File: config.mk
export PLATFORM = asap7
export DESIGN_NAME = mdu_ctrl
export DESIGN_NICKNAME = d
export VERILOG_FILES = /design/src/rtl/mdu_ctrl.sv
export SDC_FILE = /design/constraint.sdc
export NUM_CORES = 1
export LEC_CHECK = 0
export BUFFER_PORTS_ARGS = -buffer_cell BUFx4_ASAP7_75t_R
export CORE_AREA = 1 1 25.8 26
export CORNER = TC
export DETAILED_ROUTE_END_ITERATION = 16
export DIE_AREA = 0 0 26.8 27
export PLACE_DENSITY = 0.69
export RECOVER_POWER = 100
export SLEW_MARGIN = 30
export SYNTH_ARGS = -nofsm -noshare
export SYNTH_HDL_FRONTEND = slang
export SYNTH_SLANG_ARGS = --single-unit
File: constraint.sdc
# times in ps, capacitances in fF
create_clock -name clk -period 840 [get_ports clk]
set_input_delay 84 -clock clk [delete_from_list [all_inputs] [get_ports clk]]
set_output_delay 84 -clock clk [all_outputs]
set_load 0.5 [all_outputs]
File: src/rtl/mdu_ctrl.sv
// Iterative radix-2 multiply/divide unit with HI/LO registers and a stall handshake.
// Optional macro MDU_EARLY_OUT_EN: multiply finishes as soon as the remaining multiplier bits are zero.
module mdu_ctrl #(
    parameter int unsigned WIDTH = 32
) (
    input  logic             clk,
    input  logic             rst,
    input  logic             Start,
    input  logic [5:0]       Func,
    input  logic [WIDTH-1:0] A,
    input  logic [WIDTH-1:0] B,
    output logic [WIDTH-1:0] Hi,
    output logic [WIDTH-1:0] Lo,
    output logic [WIDTH-1:0] MfData,
    output logic             Busy,
    output logic             Done,
    output logic             Stall
);

    localparam int unsigned CNT_W = $clog2(WIDTH) + 1;

    localparam logic [5:0] FnMfhi  = 6'd16;
    localparam logic [5:0] FnMthi  = 6'd17;
    localparam logic [5:0] FnMflo  = 6'd18;
    localparam logic [5:0] FnMtlo  = 6'd19;
    localparam logic [5:0] FnMult  = 6'd24;
    localparam logic [5:0] FnMultu = 6'd25;
    localparam logic [5:0] FnDiv   = 6'd26;
    localparam logic [5:0] FnDivu  = 6'd27;

    typedef enum logic [1:0] {StIdle, StMul, StDiv, StFix} state_e;

    state_e               state_q, state_d;
    logic [CNT_W-1:0]     cnt_q, cnt_d;
    logic [2*WIDTH-1:0]   acc_q, acc_d;
    logic [WIDTH-1:0]     opd_q, opd_d;
    logic                 neg_q, neg_d;
    logic                 rneg_q, rneg_d;
    logic                 dz_q, dz_d;
    logic                 div_q, div_d;
    logic [WIDTH-1:0]     hi_q, hi_d;
    logic [WIDTH-1:0]     lo_q, lo_d;
    logic                 done_q, done_d;

    logic                 is_group;
    logic                 op_signed;
    logic                 sign_a, sign_b;
    logic [WIDTH-1:0]     a_abs, b_abs;
    logic [CNT_W-1:0]     cnt_next;
    logic [WIDTH:0]       mul_sum;
    logic [2*WIDTH-1:0]   mul_next;
    logic [WIDTH:0]       rem_sh;
    logic                 div_ok;
    logic [WIDTH-1:0]     div_diff;
    logic [WIDTH-1:0]     rem_new;
    logic [2*WIDTH-1:0]   div_next;
    logic [2*WIDTH-1:0]   prod_fix;
    logic [WIDTH-1:0]     rem_raw, quo_raw;
    logic [WIDTH-1:0]     rem_fix, quo_fix;
`ifdef MDU_EARLY_OUT_EN
    logic [WIDTH-1:0]     rem_mask;
`endif

    assign is_group = (Func inside {FnMfhi, FnMthi, FnMflo, FnMtlo,
                                    FnMult, FnMultu, FnDiv, FnDivu});
    assign op_signed = ~Func[0];
    assign sign_a    = op_signed & A[WIDTH-1];
    assign sign_b    = op_signed & B[WIDTH-1];
    assign a_abs     = sign_a ? -A : A;
    assign b_abs     = sign_b ? -B : B;
    assign cnt_next  = cnt_q - CNT_W'(1);

    // Multiply: acc = {partial product, unshifted multiplier}, shifted right each step.
    assign mul_sum  = {1'b0, acc_q[2*WIDTH-1:WIDTH]} + {1'b0, (acc_q[0] ? opd_q : '0)};
    assign mul_next = {mul_sum, acc_q[WIDTH-1:1]};

    // Restoring divide: acc = {remainder, dividend/quotient}, shifted left each step.
    assign rem_sh   = acc_q[2*WIDTH-1:WIDTH-1];
    assign div_ok   = (rem_sh >= {1'b0, opd_q});
    assign div_diff = rem_sh[WIDTH-1:0] - opd_q;
    assign rem_new  = div_ok ? div_diff : rem_sh[WIDTH-1:0];
    assign div_next = {rem_new, acc_q[WIDTH-2:0], div_ok};

    assign prod_fix = neg_q ? -acc_q : acc_q;
    assign rem_raw  = acc_q[2*WIDTH-1:WIDTH];
    assign quo_raw  = acc_q[WIDTH-1:0];
    assign rem_fix  = rneg_q ? -rem_raw : rem_raw;
    // Divide by zero leaves |A| as remainder, so the sign fixup restores raw A in Hi.
    assign quo_fix  = dz_q ? '1 : (neg_q ? -quo_raw : quo_raw);

`ifdef MDU_EARLY_OUT_EN
    assign rem_mask = ~({WIDTH{1'b1}} << cnt_next);
`endif

    always_comb begin
        state_d = state_q;
        cnt_d   = cnt_q;
        acc_d   = acc_q;
        opd_d   = opd_q;
        neg_d   = neg_q;
        rneg_d  = rneg_q;
        dz_d    = dz_q;
        div_d   = div_q;
        hi_d    = hi_q;
        lo_d    = lo_q;
        done_d  = 1'b0;

        case (state_q)
            StIdle: begin
                if (Start) begin
                    case (Func)
                        FnMult, FnMultu: begin
                            state_d = StMul;
                            cnt_d   = CNT_W'(WIDTH);
                            acc_d   = {{WIDTH{1'b0}}, b_abs};
                            opd_d   = a_abs;
                            neg_d   = sign_a ^ sign_b;
                            rneg_d  = 1'b0;
                            dz_d    = 1'b0;
                            div_d   = 1'b0;
                        end
                        FnDiv, FnDivu: begin
                            state_d = StDiv;
                            cnt_d   = CNT_W'(WIDTH);
                            acc_d   = {{WIDTH{1'b0}}, a_abs};
                            opd_d   = b_abs;
                            neg_d   = sign_a ^ sign_b;
                            rneg_d  = sign_a;
                            dz_d    = (B == '0);
                            div_d   = 1'b1;
                        end
                        FnMthi: hi_d = A;
                        FnMtlo: lo_d = A;
                        default: ;
                    endcase
                end
            end
            StMul: begin
                cnt_d = cnt_next;
                acc_d = mul_next;
`ifdef MDU_EARLY_OUT_EN
                // No multiplier bits left: finish the pending shifts in one go.
                if ((mul_next[WIDTH-1:0] & rem_mask) == '0) begin
                    acc_d   = mul_next >> cnt_next;
                    state_d = StFix;
                end
`else
                if (cnt_q == CNT_W'(1)) state_d = StFix;
`endif
            end
            StDiv: begin
                cnt_d = cnt_next;
                acc_d = div_next;
                if (cnt_q == CNT_W'(1)) state_d = StFix;
            end
            StFix: begin
                state_d = StIdle;
                done_d  = 1'b1;
                if (div_q) begin
                    hi_d = rem_fix;
                    lo_d = quo_fix;
                end else begin
                    {hi_d, lo_d} = prod_fix;
                end
            end
            default: state_d = StIdle;
        endcase
    end

    always_ff @(posedge clk) begin
        if (rst) begin
            state_q <= StIdle;
            cnt_q   <= '0;
            acc_q   <= '0;
            opd_q   <= '0;
            neg_q   <= 1'b0;
            rneg_q  <= 1'b0;
            dz_q    <= 1'b0;
            div_q   <= 1'b0;
            hi_q    <= '0;
            lo_q    <= '0;
            done_q  <= 1'b0;
        end else begin
            state_q <= state_d;
            cnt_q   <= cnt_d;
            acc_q   <= acc_d;
            opd_q   <= opd_d;
            neg_q   <= neg_d;
            rneg_q  <= rneg_d;
            dz_q    <= dz_d;
            div_q   <= div_d;
            hi_q    <= hi_d;
            lo_q    <= lo_d;
            done_q  <= done_d;
        end
    end

    assign Hi     = hi_q;
    assign Lo     = lo_q;
    assign Busy   = (state_q != StIdle);
    assign Done   = done_q;
    assign Stall  = Start & is_group & Busy;
    assign MfData = (Func == FnMfhi) ? hi_q : ((Func == FnMflo) ? lo_q : '0);

endmodule

Word-level counts from Yosys, hierarchy flattened

Cells that the tools add are included.

Register bits: 173
Input port bits: 73
Output and inout port bits: 99
Word-level logic and storage cells: 96

Add/sub/neg operators: 8
Order comparisons: 1
Equality and inequality tests: 18
Multiplexer cells: 33
Bitwise gates (word level): 6
Reductions and logical operators: 19

Operator list:

| operator            | count |
|---|---|
| $mux 32             | 15 |
| $pmux 32 s2         | 3 |
| $pmux 64 s3         | 1 |
| $mux 64             | 2 |
| $neg 32->32         | 4 |
| $pmux 64 s2         | 1 |
| $neg 64->64         | 1 |
| $eq 6x5->1 const B  | 8 |
| $add 32x32->33      | 1 |
| $ge 33x32->1        | 1 |
| $logic_not 32->1    | 1 |
| $sub 32x32->32      | 1 |
| $reduce_and 3->1    | 7 |
| $mux 6              | 2 |
| $pmux 6 s2          | 1 |
| $ne 2x2->1 const B  | 4 |
| $reduce_bool 2->1   | 4 |
| $reduce_bool 8->1   | 1 |
| $eq 6x1->1 const B  | 1 |
| $pmux 1 s2          | 3 |
| $pmux 2 s3          | 1 |
| $reduce_or 2->1     | 3 |
| $sub 6x1->6 const B | 1 |
| $and 1x1->1         | 4 |
| other kinds (12)    | 14 |

Longest topological paths before layout

Gate-level depths: netlist of the first run.

Depth after elaboration: 6
Gate-level depth with buffers: 18
Gate-level depth less buffers: 13

Least setup slack after synthesis of the first run

Ideal clock, no wire load.

Path kind: reg-to-reg
From: register acc_q[0]
To: register acc_q[53]
Library setup time: 5.4 ps
Data arrival time: 633.2 ps
Data required time: 834.6 ps
Slack: 201.4 ps
Stages on the path, launching flop included: 19
Buffers on the path: 6
Period minus slack after synthesis: 638.6 ps
Path through: DFFHQNx1 -> BUFx2 -> BUFx2 -> BUFx3 -> BUFx2 -> BUFx3 -> BUFx2 -> NOR2x1 -> FAx1 -> NOR3x1 -> AO221x1 -> AND3x1 -> OA222x2 -> OA21x2 -> OR4x1 -> NAND2x1 -> XNOR2x2 -> AO222x2 -> AND2x2

Cells in the longest elaborated chain, start to end: 3

RTL lines:

| element                | line | source |
|---|---|---|
| start, declared        | 35   | `logic [2*WIDTH-1:0] acc_q, acc_d;` |
| start signal, assigned | 174  | `acc_q <= '0;` |
| start signal, assigned | 186  | `acc_q <= acc_d;` |
| $mux 32                | 74   | `assign mul_sum = {1'b0, acc_q[2*WIDTH-1:WIDTH]} + {1'b0, (acc_q[0] ? opd_q : '0)};` |
| $add 32x32->33         | 74   |  |
| $pmux 64 s3            | 108  | `case (state_q)` |

Every way passes these cells.
A chain may end at the register's enable or synchronous reset.

Worst setup path after layout of the first run

Same ends and word-level chain as after synthesis.

==> impl_metrics.json, run 1 <==
{
  "dieArea_sq_um": 724,
  "cts_tree": "done",
  "clock-sinks": 173,
  "path_clk_slew_ps": 15,
  "syn_inst": 2442,
  "setup_viol": 0,
  "placed_cells": 2597,
  "syn_nets": 2517,
  "cts_resized": 0,
  "slew_headroom_pct": 13.1,
  "gp_congestion": 0.652,
  "irDropWorstVdd_v": 0.00216,
  "cap_violations": 0,
  "die_w_microns": 26.8,
  "synth_comb_area_leader": "compound AO/OA/AOI/OAI gates",
  "hold_viol": 0,
  "post-synth-top-count-cell": "XNOR2x2",
  "power.share.clock_pct": 34.3,
  "hold_class": "in -> reg",
  "cellLeakagePower_nw": 315,
  "power_frac_seq_pct": 31.4,
  "synthSimpleGateAreaFrac_pct": 23.0,
  "drc_errors": 0,
  "worstPathArrival_ps": 747,
  "wl_m2_microns": 3210,
  "dp_hpwl_microns": 6740,
  "io_pins": 172,
  "wl_per_cell_microns": 3.34,
  "final.setup.tns_ps": 0,
  "num_vias": 24700,
  "netlist.area_leader.share_pct": 17.6,
  "post-cts-setup-buffer-count": 0,
  "fmax_mhz": 1490,
  "yosys-top-cells-area": "DFFHQNx1, XNOR2x2, AO21x1, OA21x2, BUFx2",
  "switchingPower_mw": 0.284,
  "clock_skew_ps": 17.4,
  "yosysWarnings": 1,
  "synth_xor_area_share_pct": 15.0,
  "numCtsBuffers": 17,
  "m3_length_microns": 4000,
  "start_util_pct": 46.5,
  "synth_adder_area_share_pct": 1.43,
  "synth_compound_area_share_pct": 34.2,
  "ys.flop_type": "DFFHQNx1",
  "instances_no_fill": 2632,
  "crit_required_ps": 915,
  "fillCellCount": 3065,
  "core_area_sq_um": 614,
  "tightest_slew_ps": 278,
  "crit_start": "acc_q[0]",
  "netlist_area_sq_um": 286,
  "drtPass1Iterations": 4,
  "grt_use_total_pct": 14.0,
  "intPower_mw": 0.578,
  "grt_max_degree": 79,
  "netlist-cell-type-count": 41,
  "antenna_left": 0,
  "path_class": "reg -> reg",
  "yosys_register_bits": 173,
  "r2r_start": "acc_q[0]",
  "multi_input_area_sq_um": 211,
  "grt_pass1_vias": 20600,
  "endpoint_kind": "flip-flop",
  "layout-drive-gt1-share_pct": 43.3,
  "finalCritPeriodShare_pct": 79.9,
  "die_y_microns": 27,
  "clockBufferDepth": 2,
  "viasPerCell": 9.37,
  "rows": 92,
  "min_period_ps": 671,
  "final_nets": 2510,
  "synth-async-reset-ratio_pct": 0,
  "yosys-top-cells-count": "XNOR2x2, AO21x1, BUFx2",
  "regArea_sq_um": 50.5,
  "start_kind": "flip-flop",
  "power_density_nw_per_um2": 2840,
  "rsz0062_at_grt": "false",
  "seq_area_frac_synth_pct": 17.6,
  "holdCritStartpoint": "B[30]",
  "diodes": 0,
  "place.port_buffers": 171,
  "yosysTopAreaCell": "DFFHQNx1",
  "wirelength_microns": 8790,
  "ctsHoldBuffers": 0,
  "root_buffer": "BUFx8",
  "syn2layout_area_growth_pct": 6.02,
  "critPathMaxFanout": 46,
  "status": "finished, final reports clean",
  "p_sw_share_pct": 33.0,
  "grt_pass1_wl_microns": 12600,
  "wl_m4_microns": 1400,
  "drtIter0Drc": 687,
  "clock_latency_ps": 91,
  "combinationalPowerShare_pct": 34.3,
  "drv_slew": 0,
  "syn_avg_cell_area_sq_um": 0.117,
  "grt.overflow.total": 0,
  "h-tree-depth": 4
}
-- critical path, cell delays in order, from the launching register on --
cell and delay, ps:
DFFHQNx2 57, BUFx2 82, BUFx2 119, NOR2x1 44
XNOR2x2 37, AO32x1 47, OA211x2 51, OR4x1 53
NAND2x1 22, XNOR2x2 37, AO222x2 38, AND2x2 21
-- layout make-up --
| cell class | instances | share of cell area (%) |
|---|---|---|
| multi-input cells | 1846 | 69.5 |
| clock inverters | 12 | 0.649 |
| clock buffers | 20 | 2.06 |
| well taps | 184 | 1.77 |
| flip-flops and latches | 173 | 16.6 |
| repair buffers | 191 | 6.43 |
| inverters | 206 | 2.98 |
-- logic make-up (layout without fill, tap and decap cells) --
| logic type | count (synthesis) | in the layout |
|---|---|---|
| buffers and inverters | 423 | 429 |
| AND/OR/NAND/NOR | 723 | 723 |
| flip-flops | 173 | 173 |
| XOR/XNOR | 267 | 267 |
| adder cells (fa/ha/maj) | 30 | 30 |
| AO/OA/AOI/OAI | 826 | 826 |
-- cell usage in the layout (no fill, tap or decap), types with 4 or more instances in the layout --
cell	instances
XNOR2x2	230
AO21x1	227
INVx1	204
DFFHQNx1	172
AND2x2	170
BUFx4	170
OA21x2	154
OA211x2	98
OR3x1	94
AND3x1	94
NAND2x1	90
NOR2x1	87
AO221x1	84
OR2x2	73
AND4x1	57
AO32x1	39
OAI22x1	38
XOR2x2	36
AOI21x1	34
OAI21x1	33
AO22x1	30
MAJx2	28
AOI211x1	26
OR4x1	24
AND5x1	18
BUFx16f	18
OA31x2	13
AOI221x1	12
BUFx2	12
AO222x2	10
BUFx3	8
OA222x2	6
OA22x2	6
AOI22x1	6
AO31x2	6
OR5x1	6
NOR3x1	5
NAND3x1	5
AO211x2	4
-- metrics by stage --
stage	hold slack, ps	cell area, sq um	setup WS (ps)	total power, mW	utilization [%]
detailed placement	65.8	295	280	0.567	47.9
CTS	45.3	303	274	0.856	49.3
global route	43.9	303	158	0.877	49.3
finish	43.8	303	169	0.862	49.3
global placement	65.2	295	287	0.566	47.9
floorplan	62.3	286	201	0.520	-
-- flip-flops by register name, summed over array words and instances, names as in the netlist --
register  count
Done          1
state_q       2
rneg_q        1
acc_q        64
cnt_q         6
div_q         1
neg_q         1
opd_q        32
dz_q          1
Lo           32
Hi           32
-- final timing paths --
kind | endpoint | slack, ps | cells after the start
worst max-delay path | acc_q[53] | 169 | 11
worst min-delay path | dz_q | 44 | 4
worst max register to register | acc_q[53] | 169 | 11
worst min register to register | Hi[23] | 66 | 1
-- metal layers --
layer	track usage, %	vias to the layer above	share of wire, %
M3	26.4	2235	46
M2	33.3	13500	37
M5	2.29	6	2.0
M1	-	8725	-
M4	6.23	195	16
M7	0	-	0
M6	0	0	0.057
-- power by group through the flow --
stage / Combinational, mW / Sequential (mW) / Clock (mW)
after global routing: 0.303 / 0.271 / 0.304
after CTS: 0.290 / 0.271 / 0.295
after floorplan: 0.254 / 0.267 / 0
after detailed placement: 0.289 / 0.278 / 0
after global placement: 0.288 / 0.278 / 0
final: 0.296 / 0.271 / 0.296
Note: power is estimated with default switching activity, not from simulation.
==> run 2, diff against run 1 <==
--- a/config.mk
+++ b/config.mk
@@ -5,12 +5,13 @@
 export SDC_FILE = /design/constraint.sdc
 export NUM_CORES = 1
 export LEC_CHECK = 0
+export ABC_AREA = 1
 export BUFFER_PORTS_ARGS = -buffer_cell BUFx4_ASAP7_75t_R
-export CORE_AREA = 1 1 25.8 26
+export CORE_AREA = 1 1 26.4 26.6
 export CORNER = TC
 export DETAILED_ROUTE_END_ITERATION = 16
-export DIE_AREA = 0 0 26.8 27
-export PLACE_DENSITY = 0.69
+export DIE_AREA = 0 0 27.4 27.6
+export PLACE_DENSITY = 0.71
 export RECOVER_POWER = 100
 export SLEW_MARGIN = 30
 export SYNTH_ARGS = -nofsm -noshare
==> constraint.sdc (replaced) <==
# times in ps, capacitances in fF
create_clock -name clk -period 600 [get_ports clk]
set_input_delay 60 -clock clk [delete_from_list [all_inputs] [get_ports clk]]
set_output_delay 60 -clock clk [all_outputs]
set_load 0.5 [all_outputs]
==> run 2 against run 1 <==
The flow now finishes with violations (max-slew violations). Combinational power increased to 9.7 times the previous value. Setup slack got worse by 99 ps. Register-to-register slack got worse by 99 ps. Clock power increased by 33%. Cell area increased by 6.5%. Via count increased by 5.2%. Global-route usage increased by 0.44 points. Worst hold slack got worse by 26 ps. Critical path type unchanged.
==> impl_metrics.json, run 2 <==
{
  "slew_headroom_pct": -8.22,
  "drc_errors": 0,
  "synth-async-reset-ratio_pct": 0,
  "yosysTopAreaCell": "DFFHQNx1",
  "critPathMaxFanout": 44,
  "r2r_slack_ps": 70,
  "wl_per_cell_microns": 3.01,
  "die_y_microns": 27.6,
  "yosysWarnings": 1,
  "crit_required_ps": 669,
  "status": "finished, violations left",
  "antenna_left": 0,
  "combinationalPowerShare_pct": 72.4,
  "grt_pass1_wl_microns": 13500,
  "clock-sinks": 173,
  "grt_max_degree": 67,
  "mostFrequentLayoutCell": "INVx1",
  "fin_area_sq_um": 323,
  "syn2layout_area_growth_pct": 7.75,
  "path_clk_slew_ps": 15,
  "setup_viol": 0,
  "rows": 94,
  "finalCritPeriodShare_pct": 88.4,
  "clockBufferDepth": 2,
  "num_vias": 25900,
  "dp_hpwl_microns": 7560,
  "ys.flop_type": "DFFHQNx1",
  "diodes": 0,
  "yosys-top-cells-count": "INVx1, AO21x1, AOI21x1",
  "r2r_start": "state_q[0]",
  "intPower_mw": 1.89,
  "path_cells": "AND2x2 > INVx1 > NOR2x1 > NOR2x1 > INVx1 > BUFx2 > AOI21x1 > AOI21x1",
  "tightest_slew_ps": 346,
  "reg2reg_depth": 8,
  "cts_resized": 0,
  "io_pins": 172,
  "start_kind": "flip-flop",
  "violations": "max-slew violations",
  "clock_latency_ps": 86,
  "cts_tree": "done",
  "cap_violations": 0,
  "viasPerCell": 8.41,
  "final.setup.tns_ps": 0,
  "hold_depth": 3,
  "holdCritStartpoint": "A[16]",
  "hold_viol": 0,
  "fmax_mhz": 1890,
  "hold_end": "Hi[16]",
  "syn_inst": 2773,
  "rsz0062_at_grt": "false",
  "netlist.area_leader.share_pct": 16.8,
  "irDropWorstVdd_v": 0.00645,
  "drv_slew": 83,
  "grt.overflow.total": 0,
  "dieArea_sq_um": 756,
  "fillCellCount": 3380,
  "drtIter0Drc": 453,
  "gp_congestion": 0.677,
  "path_class": "reg -> reg",
  "min_period_ps": 530,
  "grt_use_total_pct": 14.4,
  "ctsHoldBuffers": 0,
  "switchingPower_mw": 2.09,
  "power.share.clock_pct": 9.9,
  "largest_reg_flops": 64,
  "power_frac_seq_pct": 17.7,
  "root_buffer": "BUFx8",
  "mostFrequentLayoutCells": "INVx1, AO21x1, AOI21x1",
  "die_w_microns": 27.4,
  "grt_pass1_vias": 22600,
  "worstPathArrival_ps": 599,
  "reg2reg_to": "acc_q[60]",
  "core_area_sq_um": 643,
  "netlist-cell-type-count": 47,
  "max_stage_delay_ps": 145,
  "wirelength_microns": 9280,
  "yosys-top-cells-area": "DFFHQNx1, AOI21x1, AO21x1, OA21x2, NOR2x1",
  "placed_cell_area_sq_um": 314,
  "post-cts-setup-buffer-count": 0,
  "yosys_register_bits": 173,
  "endpoint_kind": "flip-flop",
  "final_nets": 2912,
  "hold_class": "in -> reg",
  "layout-drive-gt1-share_pct": 27.3,
  "p_sw_share_pct": 52.6,
  "largest-register": "acc_q",
  "syn_avg_cell_area_sq_um": 0.108,
  "cellLeakagePower_nw": 306,
  "post-synth-top-count-cell": "INVx1",
  "crit_slowest_cell": "INVx1",
  "seq_area_frac_synth_pct": 16.8,
  "drtPass1Iterations": 4,
  "power_density_nw_per_um2": 12300,
  "start_util_pct": 46.6,
  "numCtsBuffers": 17,
  "h-tree-depth": 4,
  "netlist_area_sq_um": 300,
  "syn_nets": 2848,
  "clock_skew_ps": 8.85,
  "place.port_buffers": 171
}
==> run 2: changes by cell type after synthesis, sizes merged, moves of 61 or more <==
cell	previous run	this run
XNOR2	231	44
NOR2	87	222
BUF	217	156
OA21	154	237
AO21	227	292
AOI21	34	282
NAND2	90	230
OAI21	33	162
OA211	98	9
XOR2	36	98
INV	206	400
AO221	84	14
==> run 2: how the worst max path moves through the flow <==
stage	start	to	slack [ps]	cells past startpoint
2_1_floorplan	acc_q[0]	acc_q[47]	224	14
3_3_place_gp	acc_q[55]	acc_q[53]	136	12
3_5_place_dp	acc_q[33]	acc_q[60]	128	13
4_1_cts	acc_q[33]	acc_q[60]	129	13
5_1_grt	state_q[0]	acc_q[60]	58	8
6_report	state_q[0]	acc_q[60]	70	8
==> run 2: per-layer routing <==
metal / routed length [microns] / vias to the layer above / global-route usage (%)
M3: 4440 / 2142 / 28.6
M1: - / 9438 / -
M6: 1 / 2 / 0.0162
M4: 1250 / 282 / 4.80
M7: 6 / - / 0.0887
M2: 3180 / 14100 / 32.4
M5: 392 / 2 / 4.41
==> run 2: per-stage QoR <==
step | hold WS, ps | setup WS (ps) | util [%] | std cells | power [mW]
after CTS | 11.0 | 129 | 50.3 | 3086 | 3.92
after global routing | 13.3 | 58.5 | 50.2 | 3086 | 4.08
after global placement | 59.0 | 136 | 48.8 | 3052 | 3.51
after floorplan | 56.5 | 224 | - | 2773 | 3.22
final | 17.4 | 69.6 | 50.2 | 3086 | 3.98
after detailed placement | 58.9 | 128 | 48.9 | 3054 | 3.54
==> run 2: kinds of logic after synthesis <==
family          synth area share (%)
buf+inv                         10.2
flops                           16.8
xor+xnor                        7.64
fa+ha+maj                      0.180
simple gates                    25.0
compound gates                  40.2
==> run 2: critical path: cells and delay by family, from the launching register on <==
family | cells | cell delay (ps)
AOI/OAI and AO/OA | 2 | 47
and+or+nand+nor | 3 | 84
buffers and inverters | 3 | 277
DFF | 1 | 66
==> run 2: power by group through the flow <==
stage	clock network (mW)	logic, mW	registers, mW
final	0.393	2.88	0.705
after global routing	0.405	2.96	0.710
after CTS	0.393	2.83	0.703
after detailed placement	0	2.82	0.714
after global placement	0	2.80	0.712
after floorplan	0	2.61	0.615
==> run 2: area by class of cell <==
cell class	instances	area (sq um)	share of cell area, %
clock inverters	13	3.30	1.02
inverters	400	17.7	5.48
well taps	236	6.88	2.13
clock buffers	19	5.50	1.70
multi-input cells	2044	219	67.7
repair buffers	201	20.5	6.34
flip-flops and latches	173	50.4	15.6
==> run 3, diff against run 2 <==
--- a/config.mk
+++ b/config.mk
@@ -11,6 +11,7 @@
 export CORNER = TC
 export DETAILED_ROUTE_END_ITERATION = 16
 export DIE_AREA = 0 0 27.4 27.6
+export GPL_TIMING_DRIVEN = 0
 export PLACE_DENSITY = 0.71
 export RECOVER_POWER = 100
 export SLEW_MARGIN = 30
==> run 3 against run 2 <==
The flow now finishes without violations. Cell area grew 2.6%. Critical path type unchanged. Register-to-register slack gained 49 ps. Sequential power down 12%. Setup slack improved by 49 ps. Highest routed layer unchanged. Utilization increased by 1.3 points. Largest cell class unchanged. Total power up 4.1%.
==> impl_metrics.json, run 3 (synthesis results as in run 2) <==
{
  "crit_top_cell": "NOR2x1",
  "path_clk_slew_ps": 15,
  "post-cts-setup-buffer-count": 0,
  "whs_ps": 11.7,
  "start_kind": "flip-flop",
  "endpoint_kind": "flip-flop",
  "rsz0062_at_grt": "false",
  "placed_cells": 3178,
  "hold_end": "Hi[16]",
  "clock_latency_ps": 90,
  "grt_max_degree": 18,
  "grt_pass1_wl_microns": 14200,
  "final.setup.tns_ps": 0,
  "antenna_left": 0,
  "drtIter0Drc": 566,
  "io_pins": 172,
  "drc_errors": 0,
  "numCtsBuffers": 17,
  "power_density_nw_per_um2": 12500,
  "largest-register": "acc_q",
  "critPathMaxFanout": 10,
  "pre_cts_slack_ps": 147,
  "crit_required_ps": 668,
  "diodes": 0,
  "drtPass1Iterations": 7,
  "placed_cell_area_sq_um": 324,
  "viasPerCell": 8.46,
  "setup_viol": 0,
  "path_class": "reg -> reg",
  "post-route-util_pct": 51.6,
  "layout-drive-gt1-share_pct": 30.2,
  "h-tree-depth": 4,
  "wirelength_microns": 10000,
  "ctsHoldBuffers": 0,
  "cap_violations": 0,
  "clockBufferDepth": 2,
  "cts_resized": 0,
  "wl_per_cell_microns": 3.12,
  "clock-sinks": 173,
  "grt.overflow.total": 0,
  "finalCritPeriodShare_pct": 80.2,
  "rows": 94,
  "die_w_microns": 27.4,
  "final_nets": 3036,
  "core_area_sq_um": 643,
  "r2r_slack_ps": 119,
  "clock_skew_ps": 11.3,
  "root_buffer": "BUFx8",
  "min_period_ps": 481,
  "reg2reg_depth": 9,
  "num_vias": 27100,
  "worstPathArrival_ps": 549,
  "tightest_slew_ps": 132,
  "dieArea_sq_um": 756,
  "power_mw": 4.14,
  "crit_slowest_cell": "NOR2x1",
  "path_cells": "INVx1 > NOR2x1 > NOR2x1 > OAI21x1 > NOR2x1 > INVx1 > BUFx2 > AO21x1 > AOI21x1",
  "hold_depth": 3,
  "dp_hpwl_microns": 8450,
  "place.port_buffers": 169,
  "grt_use_total_pct": 15.5,
  "fin_ws_ps": 119,
  "die_y_microns": 27.6,
  "hold_class": "in -> reg",
  "drv_slew": 0,
  "status": "finished, final reports clean",
  "instances_no_fill": 3209,
  "r2r_start": "state_q[0]",
  "cellLeakagePower_nw": 321,
  "max_stage_delay_ps": 70,
  "slew_headroom_pct": 58.8,
  "gp_congestion": 0.709,
  "grt_pass1_vias": 23500,
  "hold_viol": 0,
  "reg2reg_to": "Lo[29]",
  "mostFrequentLayoutCell": "INVx1",
  "syn2layout_area_growth_pct": 10.6,
  "start_util_pct": 46.6,
  "fmax_mhz": 2080,
  "largest_reg_flops": 64,
  "holdCritStartpoint": "A[16]",
  "cts_tree": "done",
  "fin_area_sq_um": 331,
  "mostFrequentLayoutCells": "INVx1, AO21x1, AOI21x1",
  "irDropWorstVdd_v": 0.00955
}
[run 3: metal layers]
metal | GRT usage (%) | wire (microns) | vias to the layer above | part of all wire (%)
M7 | 0 | 3 | - | 0.030
M6 | 0 | 23 | 4 | 0.23
M5 | 4.16 | 393 | 30 | 3.9
M4 | 6.35 | 1510 | 315 | 15
M3 | 31.2 | 4780 | 2577 | 48
M2 | 34.0 | 3310 | 14500 | 33
M1 | - | - | 9682 | -
[run 3: cell type report]
type,instances,area (sq um)
inverter,400,17.6
tap,236,6.88
timing repair buffer,169,17.2
buffer,156,12.5
sequential,173,50.4
fill,3439,311
multi-input combinational,2044,219
clock inverter,11,1.71
clock buffer,20,6.39
[run 3: worst max-delay path by stage]
stage	start	end	slack, ps
floorplan	acc_q[0]	acc_q[47]	224
global placement	state_q[0]	Lo[28]	150
detailed placement	state_q[0]	Lo[29]	147
CTS	state_q[0]	Lo[29]	148
global route	state_q[0]	Lo[29]	108
finish	state_q[0]	Lo[29]	119
[run 3: worst max-delay path: cells and delay by family (launching register included)]
family | cells | cell delay, ps
AND/OR/NAND/NOR | 3 | 172
buffers and inverters | 3 | 140
flip-flops | 1 | 65
AO/OA/AOI/OAI | 3 | 81
[run 3: report_power, final]
part           total [mW]  leakage (nW)  switching, mW  internal [mW]
sequential          0.623          38.3         0.0934          0.530
clock               0.418          11.9          0.175          0.242
combinational        3.10           271           1.88           1.22
total                4.14           321           2.15           1.99
